<file path="config.mk">
export PLATFORM = ihp-sg13g2
export DESIGN_NAME = snake_frame_scheduler
export DESIGN_NICKNAME = d
export VERILOG_FILES = /design/src/rtl/snake_pkg.sv /design/src/rtl/snake_frame_scheduler_frame_tick.sv /design/src/rtl/snake_frame_scheduler.sv
export SDC_FILE = /design/constraint.sdc
export NUM_CORES = 1
export LEC_CHECK = 0
export BUFFER_PORTS_ARGS = -buffer_cell sg13g2_buf_2
export CAP_MARGIN = 5
export CORE_ASPECT_RATIO = 0.75
export CORE_MARGIN = 20
export CORE_UTILIZATION = 45
export DETAILED_ROUTE_END_ITERATION = 8
export PLACE_DENSITY = 0.71
export SETUP_SLACK_MARGIN = 0.1
export SLEW_MARGIN = 20
export SYNTH_ARGS = -nofsm -noshare
export SYNTH_HDL_FRONTEND = slang
export SYNTH_HIERARCHICAL = 1
export SYNTH_SLANG_ARGS = --single-unit
</file>
<file path="constraint.sdc">
create_clock -name vga_clk -period 1.4 [get_ports vga_clk]
set_input_delay 0.28 -clock vga_clk [delete_from_list [all_inputs] [get_ports vga_clk]]
set_output_delay 0.28 -clock vga_clk [all_outputs]
set_load 0.005 [all_outputs]
</file>
<file path="src/rtl/snake_pkg.sv">
// Shared definitions for the snake frame scheduler: stage codes seen by the
// VGA controller and the scheduler's state encoding.
package snake_pkg;

  localparam logic [1:0] STAGE_IDLE = 2'd0;
  localparam logic [1:0] STAGE_PLAY = 2'd2;
  localparam logic [1:0] STAGE_OVER = 2'd3;

  typedef enum logic [2:0] {
    IDLE,
    WAIT_FRAME,
    REQ,
    WAIT_COMMIT,
    OVER
  } state_t;

  // Stage code the display shows for a given scheduler state
  function automatic logic [1:0] stage_of(input state_t s);
    logic [1:0] code;
    code = STAGE_IDLE;
    case (s)
      IDLE:        code = STAGE_IDLE;
      WAIT_FRAME:  code = STAGE_PLAY;
      REQ:         code = STAGE_PLAY;
      WAIT_COMMIT: code = STAGE_PLAY;
      OVER:        code = STAGE_OVER;
      default:     code = STAGE_IDLE;
    endcase
    return code;
  endfunction

endpackage

</file>
<file path="src/rtl/snake_frame_scheduler_frame_tick.sv">
// Frame-start detector: flags the first clock on which the active-low
// vertical sync is seen low.
module frame_tick (
  input  logic vga_clk,
  input  logic reset,
  input  logic iVS,
  output logic frame_start
);

  logic vs_q;

  // Previous sync level; resets high so a sync already low at reset release
  // still registers as a frame start
  always_ff @(posedge vga_clk or posedge reset) begin
    if (reset) vs_q <= 1'b1;
    else       vs_q <= iVS;
  end

  assign frame_start = vs_q & ~iVS;

endmodule

</file>
<file path="src/rtl/snake_frame_scheduler.sv">
// Paces the snake game to the video frame rate: requests a game step every
// few frames, commits the new snake data only at frame boundaries, and runs
// the stage code and hearts countdown used by the display.
module snake_frame_scheduler
  import snake_pkg::*;
#(
  parameter int FRAMES_PER_STEP = 8,
  parameter int TIMER_FRAMES    = 6,
  parameter int TIMER_MAX       = 100,
  parameter int APPLE_BONUS     = 20
) (
  input  logic       vga_clk,
  input  logic       reset,
  input  logic       iVS,
  input  logic       start,
  input  logic       step_ack,
  input  logic       collision,
  input  logic       apple_eaten,
  output logic       step_req,
  output logic       commit,
  output logic [1:0] stage,
  output logic [6:0] hearts_timer
);

  localparam int FCW = (FRAMES_PER_STEP > 1) ? $clog2(FRAMES_PER_STEP) : 1;
  localparam int TCW = (TIMER_FRAMES > 1) ? $clog2(TIMER_FRAMES) : 1;

  logic           frame_start;
  state_t         state_q, state_d;
  logic [FCW-1:0] frame_cnt_q, frame_cnt_d;
  logic [TCW-1:0] timer_cnt_q, timer_cnt_d;
  logic [6:0]     hearts_q, hearts_d;
  logic           end_flag_q, end_flag_d;
  logic           step_req_q, step_req_d;
  logic           commit_q, commit_d;
  logic [1:0]     stage_q, stage_d;
  logic           frame_last, timer_last, playing, dec_now, bonus_now;
  logic [7:0]     hearts_sum;

  frame_tick u_frame_tick (
    .vga_clk     (vga_clk),
    .reset       (reset),
    .iVS         (iVS),
    .frame_start (frame_start)
  );

  assign frame_last = (frame_cnt_q == FCW'(FRAMES_PER_STEP - 1));
  assign timer_last = (timer_cnt_q == TCW'(TIMER_FRAMES - 1));
  assign playing    = (state_q == WAIT_FRAME) || (state_q == REQ) || (state_q == WAIT_COMMIT);
  assign dec_now    = playing && frame_start && timer_last;
  assign bonus_now  = (state_q == REQ) && step_ack && apple_eaten;

  // State register
  always_ff @(posedge vga_clk or posedge reset) begin
    if (reset) state_q <= IDLE;
    else       state_q <= state_d;
  end

  // Next-state logic; a commit frame ends the game on a collision or an empty timer
  always_comb begin
    state_d = state_q;
    case (state_q)
      IDLE:        if (start) state_d = WAIT_FRAME;
      WAIT_FRAME:  if (frame_start && frame_last) state_d = REQ;
      REQ:         if (step_ack) state_d = WAIT_COMMIT;
      WAIT_COMMIT: if (frame_start) state_d = (end_flag_q || (hearts_q == 7'd0)) ? OVER : WAIT_FRAME;
      OVER:        if (!start) state_d = IDLE;
      default:     state_d = IDLE;
    endcase
  end

  // Output decode, taken from the state being entered so the registered outputs line up with it
  always_comb begin
    step_req_d = (state_d == REQ);
    commit_d   = (state_q == WAIT_COMMIT) && frame_start;
    stage_d    = stage_of(state_d);
  end

  // Frame and timer counters, end flag, and hearts arithmetic (decrement, then bonus, then clamp)
  always_comb begin
    frame_cnt_d = frame_cnt_q;
    timer_cnt_d = timer_cnt_q;
    end_flag_d  = end_flag_q;
    hearts_sum  = {1'b0, hearts_q};

    if (dec_now && (hearts_sum != 8'd0)) hearts_sum = hearts_sum - 8'd1;
    if (bonus_now)                       hearts_sum = hearts_sum + 8'(APPLE_BONUS);
    if (hearts_sum > 8'(TIMER_MAX))      hearts_sum = 8'(TIMER_MAX);
    hearts_d = hearts_q;
    if (playing) hearts_d = hearts_sum[6:0];

    if (playing && frame_start)
      timer_cnt_d = timer_last ? '0 : timer_cnt_q + TCW'(1);

    // The commit frame also counts toward the next step so the steady-state
    // step period stays at FRAMES_PER_STEP frames
    if (frame_start && ((state_q == WAIT_FRAME) || (state_q == WAIT_COMMIT)))
      frame_cnt_d = frame_last ? '0 : frame_cnt_q + FCW'(1);

    if ((state_q == REQ) && step_ack) end_flag_d = collision;

    if ((state_q == IDLE) && start) begin
      frame_cnt_d = '0;
      timer_cnt_d = '0;
      end_flag_d  = 1'b0;
      hearts_d    = 7'(TIMER_MAX);
    end
  end

  // Datapath and registered outputs
  always_ff @(posedge vga_clk or posedge reset) begin
    if (reset) begin
      frame_cnt_q <= '0;
      timer_cnt_q <= '0;
      hearts_q    <= 7'(TIMER_MAX);
      end_flag_q  <= 1'b0;
      step_req_q  <= 1'b0;
      commit_q    <= 1'b0;
      stage_q     <= STAGE_IDLE;
    end else begin
      frame_cnt_q <= frame_cnt_d;
      timer_cnt_q <= timer_cnt_d;
      hearts_q    <= hearts_d;
      end_flag_q  <= end_flag_d;
      step_req_q  <= step_req_d;
      commit_q    <= commit_d;
      stage_q     <= stage_d;
    end
  end

  assign step_req     = step_req_q;
  assign commit       = commit_q;
  assign stage        = stage_q;
  assign hearts_timer = hearts_q;

endmodule
</file>
==> results.md, run 1 <==
- Die area: ~13000 µm²
- Final Util: 59.9%
- Diodes inserted: 0
- Slowest cell delay on critical path: 0.21 ns
- CP delay by family, top: simple AND/OR/NAND/NOR gates
- H-Tree Depth: 2
- Die W: 123 µm
- Iteration-0 DRC Markers: 71
- Flop-to-flop setup slack: about 0.056 ns
- Setup CP Type: reg -> reg
- Synth warn: 4
- PortBufs: 17
- RSZ-0062 raised after global routing: yes
- Vias after detailed routing: between 1000 and 1500
- CTS Root Cell: buf_4
- Crit start category: flop
- Syn_nets: between 150 and 200
- Hold WS: around 0.27 ns
- Nets@finish: roughly 220
- Power density over the cells: just under 600 nW/µm²
- Slew Limit Fails: 0
- # IOs: 18
- Commonest non-fill, non-tap cell in the layout: buf_1
- Slew at the pin closest to its max-slew limit: ~0.28 ns
- Drt via density: 6.10
- Clock Latency Late Sink: ~0.19 ns
- Placed cell areas: about 2600 µm²
- Max Cap Viol: 0
- Synth Register Bits: 21
- HP Class: in -> reg
- Avg WL per Cell: around 22 µm
- Fraction of layout cells with a size suffix above 1: between 10% and 20%
- Dpl cells: 200
- Clock skew: about 0.0034 ns
- Sum of buffers and inverters on the critical path: 1
- Final Hold Fails: 0
- Clock transition at path regs: ~0.040 ns
- Die height: 102 µm
- Yosys cell types: 26
- Drt pass-1 iters: 4
- Mean post-synth cell area: approximately 15 µm²
- Synthesized cell area: 2330 µm²
- P&R area growth vs syn: 20.4%
- First-pass GRT wire length: around 7300 µm
- Fin area: roughly 2800 µm²
- Via count of the first global-routing pass: ~1200
- Worst rel slew slack: around nine tenths
- Tap Cells: 0
- Fmax: 0.744 GHz
- Min Clock Period, post-route: between 1 and 1.5 ns
- CTS buffer count: 5
- All-Layer GR Usage: around 5.1%
- Predominant post-synthesis flop cell: dfrbpq_1
- RD Place Congestion: 0.502
- Worst path arrival time: approximately 1.4 ns
- Final setup fails: 0
- Rows: 15
- ANT nets after route: 0
- TritonCTS clock tree: done
- Outcome: complete, no violations
- Maximum vdd drop: around 4.4 mV
- Most frequent cells in the layout: 26 x buf_1, 21 x buf_2, 19 x nor2_1, 19 x dfrbpq_1, 17 x nand2_1
- GR Overflow Total: 0
- Placed wire-length estimate: 3590 µm
- Sequential cell area fraction in the yosys report: around 44%
- Period utilization: between 90% and 100%
- Finished Layout Cells: roughly 210
- Post-Syn Instances: between 150 and 200
- Largest net degree at the start of global routing: 9
- Pleak: about 130 nW
- Initial core utilization: between 40% and 50%
- Clock sinks: 21
- Worst-path fanout max: 4
- Hold-fix buffers, CTS: 0
- Max-fanout violation count: 0
- Longest Clk Path Bufs: 2
- Total Wirelength: about 4600 µm
- Cells along the critical path: nor2_2 > nand3b_1 > or3_1 > o21ai_1 > nand4_1 > buf_1 > a22oi_1 > a21o_1
- Worst endpoint required time: about 1.5 ns
- Core area: ~4700 µm²
- Drt drc: 0
- Crit-path slowest cell: or3_1
- Worst Setup End Kind: flop
- Initial antenna violation count: 0
-- where the power goes --
group / switching (W) / internal [W]
Combinational: 0.000188 / 0.000153
Sequential: 0.0000611 / 0.000974
Clock: 0.000136 / 0.000138
-- layer usage --
| metal | up-vias | routed length [µm] | track usage [%] |
|---|---|---|---|
| Metal4 | 0 | 133 | 0 |
| Metal5 | - | 0 | 0 |
| Metal1 | 671 | - | - |
| Metal3 | 32 | 2020 | 8.31 |
| Metal2 | 584 | 2410 | 12.4 |
-- registers in the layout, summed over array words and instances, names as in the netlist, 2 cells and up --
signal and count:
hearts_timer 7, frame_cnt_q 3, timer_cnt_q 3, stage 2, state_q 2
-- final timing paths --
kind,endpoint,cells after the start,from
hold / removal,u_frame_tick/vs_q,3,iVS
hold reg to reg,timer_cnt_q[0],2,timer_cnt_q[0]
setup reg to reg,hearts_timer[0],8,u_frame_tick/vs_q
min in group asynchronous,u_frame_tick/vs_q,2,reset
setup / recovery,hearts_timer[0],8,u_frame_tick/vs_q
max in group asynchronous,frame_cnt_q[0],3,reset
-- synthesized netlist by cell type (4+ instances only) --
| library cell | count | share of area, % |
|---|---|---|
| nor3_1 | 5 | 1.9 |
| or2_1 | 4 | 1.6 |
| nand4_1 | 6 | 2.8 |
| a221oi_1 | 4 | 2.5 |
| dfrbpq_1 | 21 | 44 |
| a21oi_1 | 12 | 4.7 |
| nand2_1 | 17 | 5.3 |
| nor2_1 | 20 | 6.2 |
| nand2b_1 | 6 | 2.3 |
| nor4_1 | 4 | 1.9 |
| nand3_1 | 5 | 1.9 |
| nor2b_1 | 4 | 1.6 |
| and2_1 | 8 | 3.1 |
| o21ai_1 | 10 | 3.9 |
| inv_1 | 10 | 2.3 |
| nand3b_1 | 4 | 2.2 |
-- per-stage QoR --
stage	TNS (ns)	setup slack, ns	power (W)
5_1_grt	0	0.00531	0.00173
3_3_place_gp	-0.0499	-0.0224	0.00135
3_5_place_dp	-0.118	-0.0518	0.00136
4_1_cts	0	0.103	0.00163
2_1_floorplan	0	0.0651	0.00124
6_report	0	0.0559	0.00165
-- worst register-to-register path: cells and delay by family (launching register included) --
kind	cells	stage delay (ns)
DFF	1	0.18
AOI/OAI and AO/OA	3	0.33
and+or+nand+nor	4	0.61
buffers and inverters	1	0.11
-- layout make-up --
| cell class | count | area, µm² |
|---|---|---|
| fillers | 249 | 1880 |
| multi-input cells | 125 | 1250 |
| flip-flops and latches | 21 | 1030 |
| repair buffers | 47 | 379 |
| clock buffers | 5 | 72.6 |
| inverters | 10 | 54.4 |
| clock inverters | 3 | 16.3 |
-- cell families (layout without fill, tap and decap cells) --
logic type	count (synthesis)	in the layout	synth area share, %
xor gates and xnor gates	5	5	3.12
and+or+nand+nor	89	89	34.2
buffers and inverters	14	65	4.29
DFF	21	21	44.2
muxes	2	2	1.56
AOI/OAI and AO/OA	29	29	12.6
-- timing repair --
action,in CTS,in global routing
resized for setup,3,12
pin swaps,1,9
setup buffers,0,3
setup endpoints to repair,1,8
(Power assumes the default switching activity.)
==> run 2, diff against run 1 <==
--- a/config.mk
+++ b/config.mk
@@ -12,6 +12,7 @@
 export CORE_UTILIZATION = 45
 export DETAILED_ROUTE_END_ITERATION = 8
 export PLACE_DENSITY = 0.71
+export REMOVE_ABC_BUFFERS = 1
 export SETUP_SLACK_MARGIN = 0.1
 export SLEW_MARGIN = 20
 export SYNTH_ARGS = -nofsm -noshare
==> run 2 against run 1 <==
Clock skew up 0.0027 ns. Critical path depth decreased by 1. Via count up 1.6%. Core utilization down 1.0 points. Register-to-register slack barely moved. Fmax shrank 1.1%. First-iteration DRC count down 24%. Non-clock buffer count fell by 2. Largest power group unchanged. Final area decreased by 1.7%. Wire length is 0.68% higher. Clock power about the same.
==> results.md, run 2 (same netlist as run 1, synthesis figures left out) <==
- Outcome: complete, no violations (unchanged)
- Placed wire-length estimate: 3630 µm (was 3590 µm)
- Crit-path slowest cell: or3_1 (unchanged)
- CTS Root Cell: buf_4 (unchanged)
- Die W: 123 µm (unchanged)
- Period utilization: 97.1% (was 96.0%)
- Clock transition at path regs: 0.04 ns (about the same)
- ANT nets after route: 0 (unchanged)
- Fraction of layout cells with a size suffix above 1: 14.8% (was 18.0%)
- Max reg flops: 7 (unchanged)
- Final setup fails: 0 (unchanged)
- Gate power share: 20.7% (about the same)
- CTS buffer count: 5 (unchanged)
- Vias after detailed routing: 1307 (was 1287)
- Worst rel slew slack: 88.8% (was 89.0%)
- Area of the multi-input gates: 1220 µm² (was 1250 µm²)
- Rows: 15 (unchanged)
- H-Tree Depth: 2 (unchanged)
- Setup CP Type: reg -> reg (unchanged)
- # IOs: 18 (unchanged)
- Sw frac: 23.6% (was 23.3%)
- All-Layer GR Usage: 5.03% (was 5.06%)
- Min Clock Period, post-route: 1.36 ns (was 1.34 ns)
- Slew at the pin closest to its max-slew limit: 0.281 ns (was 0.276 ns)
- Fin area: 2750 µm² (was 2800 µm²)
- Via count of the first global-routing pass: 1308 (was 1240)
- Crit start category: flop (unchanged)
- GR Overflow Total: 0 (unchanged)
- Clock Latency Late Sink: 0.19 ns (about the same)
- Most frequent cells in the layout: 27 x buf_1, 20 x dfrbpq_1, 19 x nor2_1 (was 26 x buf_1, 21 x buf_2, 19 x nor2_1, 19 x dfrbpq_1, 17 x nand2_1)
- Slew Limit Fails: 0 (unchanged)
- Worst endpoint required time: 1.45 ns (was 1.47 ns)
- Total Wirelength: 4590 µm (was 4560 µm)
- Register area: 1030 µm² (about the same)
- Cells along the critical path: nor2_2 > nand3b_1 > or3_1 > o21ai_1 > nand4_1 > and2_2 > a221oi_1 (was nor2_2 > nand3b_1 > or3_1 > o21ai_1 > nand4_1 > buf_1 > a22oi_1 > a21o_1)
- Largest net degree at the start of global routing: 9 (unchanged)
- Nets@finish: 215 (was 217)
- Die height: 102 µm (unchanged)
- Diodes inserted: 0 (unchanged)
- Maximum vdd drop: 6.74 mV (was 4.37 mV)
- Pleak: 129 nW (was 131 nW)
- Core area: 4680 µm² (unchanged)
- Fill count: 273 (was 249)
- Clock share of power: 16.6% (about the same)
- Initial antenna violation count: 0 (unchanged)
- Commonest non-fill, non-tap cell in the layout: buf_1 (unchanged)
- Clock sinks: 21 (unchanged)
- HP Class: in -> reg (unchanged)
- P&R area growth vs syn: 18.3% (was 20.4%)
- Initial core utilization: 49.7% (unchanged)
- Longest Clk Path Bufs: 2 (unchanged)
- Die area: 12600 µm² (unchanged)
- Drt pass-1 iters: 4 (unchanged)
- Final Hold Fails: 0 (unchanged)
- Max Cap Viol: 0 (unchanged)
- Placed cell areas: 2610 µm² (was 2630 µm²)
- Drt via density: 6.25 (was 6.10)
- Iteration-0 DRC Markers: 54 (was 71)
- RD Place Congestion: 0.491 (was 0.502)
- Tap Cells: 0 (unchanged)
- RSZ-0062 raised after global routing: yes (unchanged)
- Finished Layout Cells: 209 (was 211)
- Worst Setup End Kind: flop (unchanged)
- Fmax: 0.736 GHz (was 0.744 GHz)
- Clock skew: 0.00611 ns (was 0.00341 ns)
- Final Util: 58.8% (was 59.9%)
- Power density over the cells: 602 nW/µm² (was 589 nW/µm²)
- Dpl cells: 197 (was 200)
- Max-fanout violation count: 0 (unchanged)
- Int Power: 0.00127 W (about the same)
- Psw: 0.000391 W (was 0.000385 W)
- Avg WL per Cell: 22.0 µm (was 21.6 µm)
- TritonCTS clock tree: done (unchanged)
- Worst path arrival time: 1.41 ns (was 1.42 ns)
- Drt drc: 0 (unchanged)
- PortBufs: 17 (unchanged)
- Hold-fix buffers, CTS: 0 (unchanged)
- First-pass GRT wire length: 7400 µm (was 7300 µm)
- Slowest cell delay on critical path: 0.20 ns (was 0.21 ns)
- Seq pwr share: 62.8% (was 62.7%)
- Worst-path fanout max: 3 (was 4)
-- run 2: cell count changes in the layout (fill, tap and decap cells not counted), sizes merged --
cell | previous run | this run
buf | 52 | 50
-- run 2: power groups by stage --
stage | clock network (W) | logic, W | registers (W)
final | 0.000275 | 0.000342 | 0.00104
after global routing | 0.000306 | 0.000381 | 0.00105
after CTS | 0.000278 | 0.000322 | 0.00103
after detailed placement | 0 | 0.000320 | 0.00104
after global placement | 0 | 0.000309 | 0.00104
after floorplan | 0 | 0.000204 | 0.00103
-- run 2: layout make-up --
class | count | area share (%)
Clock buffer | 5 | 2.64
Clock inverter | 3 | 0.593
Sequential cell | 21 | 37.4
Inverter | 10 | 2.04
Multi-Input combinational cell | 125 | 44.3
Timing Repair Buffer | 45 | 13.0
-- run 2: worst paths after layout --
kind,slack (ns),end,cells after the start,from
max,0.04,hearts_timer[1],7,u_frame_tick/vs_q
min,0.22,u_frame_tick/vs_q,2,iVS
max reg2reg,0.04,hearts_timer[1],7,u_frame_tick/vs_q
min reg2reg,0.32,timer_cnt_q[0],2,timer_cnt_q[0]
max in group asynchronous,0.69,frame_cnt_q[0],3,reset
min in group asynchronous,0.29,u_frame_tick/vs_q,2,reset
-- run 2: stage by stage --
| stage | setup slack (ns) | TNS (ns) | hold slack (ns) | total power [W] |
|---|---|---|---|---|
| after global placement | -0.00850 | -0.0167 | 0.292 | 0.00135 |
| after detailed placement | -0.0525 | -0.198 | 0.304 | 0.00136 |
| after floorplan | 0.0651 | 0 | 0.272 | 0.00124 |
| after CTS | 0.104 | 0 | 0.215 | 0.00163 |
| after global routing | -0.0381 | -0.0875 | 0.214 | 0.00174 |
| final | 0.0412 | 0 | 0.217 | 0.00166 |
-- run 2: metal layers --
metal / vias up / routed length, µm / global-route usage, %
Metal1: 668 / - / -
Metal2: 597 / 2390 / 12.0
Metal3: 42 / 2010 / 8.36
Metal4: 0 / 195 / 0.223
Metal5: - / 0 / 0
-- run 2: timing repair --
| action | 4_1_cts | 5_1_grt |
|---|---|---|
| hold endpoints to repair | 0 | 0 |
| setup endpoints to repair | 0 | 8 |
| resized for setup | 0 | 8 |
| setup buffers | 0 | 4 |
-- run 2: worst max-delay path, delay by kind of cell, from the launching register on --
family	cells	cell delay [ns]
AO/OA/AOI/OAI	2	0.27
AND/OR/NAND/NOR	5	0.75
flip-flops	1	0.19
==> run 3, diff against run 2 <==
--- a/config.mk
+++ b/config.mk
@@ -5,17 +5,17 @@
 export SDC_FILE = /design/constraint.sdc
 export NUM_CORES = 1
 export LEC_CHECK = 0
+export ABC_CLOCK_PERIOD_IN_PS = 1400
 export BUFFER_PORTS_ARGS = -buffer_cell sg13g2_buf_2
 export CAP_MARGIN = 5
 export CORE_ASPECT_RATIO = 0.75
 export CORE_MARGIN = 20
 export CORE_UTILIZATION = 45
 export DETAILED_ROUTE_END_ITERATION = 8
-export PLACE_DENSITY = 0.71
+export PLACE_DENSITY = 0.65
 export REMOVE_ABC_BUFFERS = 1
 export SETUP_SLACK_MARGIN = 0.1
 export SLEW_MARGIN = 20
 export SYNTH_ARGS = -nofsm -noshare
 export SYNTH_HDL_FRONTEND = slang
-export SYNTH_HIERARCHICAL = 1
 export SYNTH_SLANG_ARGS = --single-unit
==> run 3 against run 2 <==
The run now ends with negative setup slack unresolved. Wire length is 9.0% higher. Final cell count increased by 3.3%. Sequential cell count unchanged. Critical path type unchanged. Critical endpoint unchanged. Largest cell class unchanged. Largest power group unchanged.
==> results.md, run 3 <==
- Outcome: complete, but fails checks (was complete, no violations)
- Violations in the final reports: negative setup slack
- PortBufs: 17 (unchanged)
- Register area: 1030 µm² (about the same)
- Diodes inserted: 0 (unchanged)
- Die height: 104 µm (was 102 µm)
- Total Wirelength: 5010 µm (was 4590 µm)
- Commonest non-fill, non-tap cell in the layout: buf_1 (unchanged)
- Core area: 5110 µm² (was 4680 µm²)
- Synth Register Bits: 21 (unchanged)
- Flop-to-flop setup slack: -0.009 ns (was 0.04 ns)
- Period utilization: 101% (was 97.1%)
- Fill count: 306 (was 273)
- Clock transition at path regs: 0.04 ns (about the same)
- Pleak: 149 nW (was 129 nW)
- Slowest cell delay on critical path: 0.18 ns (was 0.20 ns)
- Largest net degree at the start of global routing: 9 (unchanged)
- Metal3 Wirelength: 2310 µm (was 2010 µm)
- Critical R2R Launch: timer_cnt_q[1] (was u_frame_tick/vs_q)
- Fin area: 2890 µm² (was 2750 µm²)
- Worst rel slew slack: 90.1% (was 88.8%)
- Clock sinks: 21 (unchanged)
- Longest Clk Path Bufs: 2 (unchanged)
- Pre-CTS WS: -0.132 ns (was -0.0525 ns)
- Slew Limit Fails: 0 (unchanged)
- Crit start category: flop (unchanged)
- Count leader, synth: dfrbpq_1 (unchanged)
- Clock skew: 0.000679 ns (was 0.00611 ns)
- Sequential cell area fraction in the yosys report: 42.2% (was 44.2%)
- Predominant post-synthesis flop cell: dfrbpq_1 (unchanged)
- Initial core utilization: 47.8% (was 49.7%)
- Via count of the first global-routing pass: 1353 (was 1308)
- Tap Cells: 0 (unchanged)
- Die area: 13000 µm² (was 12600 µm²)
- Worst r2r path cells: 9 (was 7)
- P&R area growth vs syn: 18.3% (about the same)
- Top cell type's share of synthesized area: 42.2% (was 44.2%)
- Most frequent cells in the layout: 28 x buf_1, 21 x buf_2, 19 x dfrbpq_1 (was 27 x buf_1, 20 x dfrbpq_1, 19 x nor2_1)
- CTS buffer count: 5 (unchanged)
- Power density over the cells: 607 nW/µm² (was 602 nW/µm²)
- Fmax: 0.710 GHz (was 0.736 GHz)
- Drt drc: 0 (unchanged)
- Setup CP Type: reg -> reg (unchanged)
- HP Start: iVS (unchanged)
- Crit-path slowest cell: dfrbpq_2 (was or3_1)
- ANT nets after route: 0 (unchanged)
- Cells along the critical path: nand3b_1 > nor4_2 > buf_4 > a21o_1 > buf_1 > a21oi_2 > nor2_1 > nand4_1 > a21oi_1 (was nor2_2 > nand3b_1 > or3_1 > o21ai_1 > nand4_1 > and2_2 > a221oi_1)
- Final setup fails: 1 (was 0)
- Mean post-synth cell area: 14.9 µm² (was 14.5 µm²)
- GR Overflow Total: 0 (unchanged)
- CP endpoint: hearts_timer[1] (unchanged)
- Synthesized cell area: 2440 µm² (was 2330 µm²)
- Yosys cell types: 32 (was 26)
- Drt pass-1 iters: 4 (unchanged)
- H-Tree Depth: 2 (unchanged)
- Avg WL per Cell: 23.2 µm (was 22.0 µm)
- Max-fanout violation count: 0 (unchanged)
- All-Layer GR Usage: 5.42% (was 5.03%)
- Final worst slack: -0.00851 ns (was 0.0412 ns)
- First-pass GRT wire length: 8160 µm (was 7400 µm)
- Wire length on Metal4: 201 µm (was 195 µm)
- Post-Syn Instances: 164 (was 160)
- Routed length on Metal2: 2500 µm (was 2390 µm)
- Final Hold Fails: 0 (unchanged)
- Maximum vdd drop: 6.59 mV (was 6.74 mV)
- Overall Power: 0.00175 W (was 0.00166 W)
- Nets@finish: 222 (was 215)
- HP Class: in -> reg (unchanged)
- Placed wire-length estimate: 3810 µm (was 3630 µm)
- TritonCTS clock tree: done (unchanged)
- RSZ-0062 raised after global routing: yes (unchanged)
- # IOs: 18 (unchanged)
- Placed cell areas: 2660 µm² (was 2610 µm²)
- Die W: 125 µm (was 123 µm)
- Initial antenna violation count: 0 (unchanged)
- Max Cap Viol: 0 (unchanged)
- Crit path from: timer_cnt_q[1] (was u_frame_tick/vs_q)
- Post-synth top area cell: dfrbpq_1 (unchanged)
- Hold WS: 0.280 ns (was 0.217 ns)
- Synth warn: 1 (was 4)
- Area of the multi-input gates: 1290 µm² (was 1220 µm²)
- Slew at the pin closest to its max-slew limit: 0.247 ns (was 0.281 ns)
- Fraction of layout cells with a size suffix above 1: 22.2% (was 14.8%)
- Vias after detailed routing: 1351 (was 1307)
- Clock Latency Late Sink: 0.18 ns (was 0.19 ns)
- Worst path arrival time: 1.47 ns (was 1.41 ns)
- Worst-path fanout max: 8 (was 3)
- Final setup TNS: -0.00851 ns (was 0 ns)
- Max reg flops: 7 (unchanged)
- Main area contributors after synthesis: dfrbpq_1 42%, a21oi_1 5.9%, o21ai_1 5.9% (was dfrbpq_1 44%, nor2_1 6.2%, nand2_1 5.3%)
- Rows: 16 (was 15)
- Worst Setup End Kind: flop (unchanged)
- Drt via density: 6.25 (about the same)
- Reg-to-Reg End: hearts_timer[1] (unchanged)
- CTS Root Cell: buf_4 (unchanged)
- Iteration-0 DRC Markers: 60 (was 54)
- Commonest cells post-synth: 21 x dfrbpq_1, 16 x a21oi_1, 16 x nor2_1, 16 x o21ai_1, 12 x inv_1 (was 21 x dfrbpq_1, 20 x nor2_1, 17 x nand2_1)
- Worst endpoint required time: 1.46 ns (was 1.45 ns)
- Min Clock Period, post-route: 1.41 ns (was 1.36 ns)
- RD Place Congestion: 0.467 (was 0.491)
-- run 3: cell count changes in the layout (fill, tap and decap cells not counted), moves of 4 or more --
cell     change
nor2_1       -4
and2_1       -4
nand2_1     -11
xnor2_1      +4
and3_1       +4
a21oi_2      +5
o21ai_1      +6
nand3_1      +5
-- run 3: critical path: cells and delay by family (launching register included) --
family,cells,cell delay (ns)
buf+inv,2,0.26
compound gates,3,0.29
simple gates,4,0.55
flops,1,0.18
-- run 3: how the worst min path moves through the flow --
stage                        endpoint  depth (start not counted)
floorplan              timer_cnt_q[0]                          1
detailed placement     timer_cnt_q[1]                          2
CTS                 u_frame_tick.vs_q                          3
global placement           end_flag_q                          2
finish              u_frame_tick.vs_q                          3
global route        u_frame_tick.vs_q                          3
-- run 3: what timing repair did --
item | CTS | global route
gates resized for setup | 8 | 9
hold buffers | 0 | 0
cloned | 0 | 0
setup endpoints to repair | 7 | 7
pin swaps | 14 | 6
setup buffers | 4 | 5
-- run 3: logic make-up after synthesis --
group | share of synthesized area [%]
compound gates | 15.8
flops | 42.2
xor+xnor | 4.76
simple gates | 30.2
buf+inv | 7.06
-- run 3: through the flow --
step | instances | utilization (%)
after floorplan | 158 | -
after global placement | 199 | 52.1
after detailed placement | 199 | 52.1
after CTS | 211 | 55.1
after global routing | 216 | 56.5
final | 216 | 56.5
-- run 3: area by class of cell --
type	count	share of cell area (%)
clock buffers	5	2.51
inverters	12	2.26
clock inverters	3	0.566
flip-flops and latches	21	35.8
repair buffers	50	14.1
multi-input cells	125	44.8
-- run 3: power by group --
group	total (W)	switching, W	internal [W]
registers	0.00105	0.0000526	0.000997
clock network	0.000266	0.000128	0.000138
logic	0.000438	0.000243	0.000195
total	0.00175	0.000423	0.00133
-- run 3: metal layers --
| layer | vias up | part of all wire [%] | track usage [%] |
|---|---|---|---|
| Metal1 | 687 | - | - |
| Metal2 | 611 | 50 | 13.6 |
| Metal3 | 53 | 46 | 8.73 |
| Metal4 | 0 | 4.0 | 0 |
| Metal5 | - | 0 | 0 |
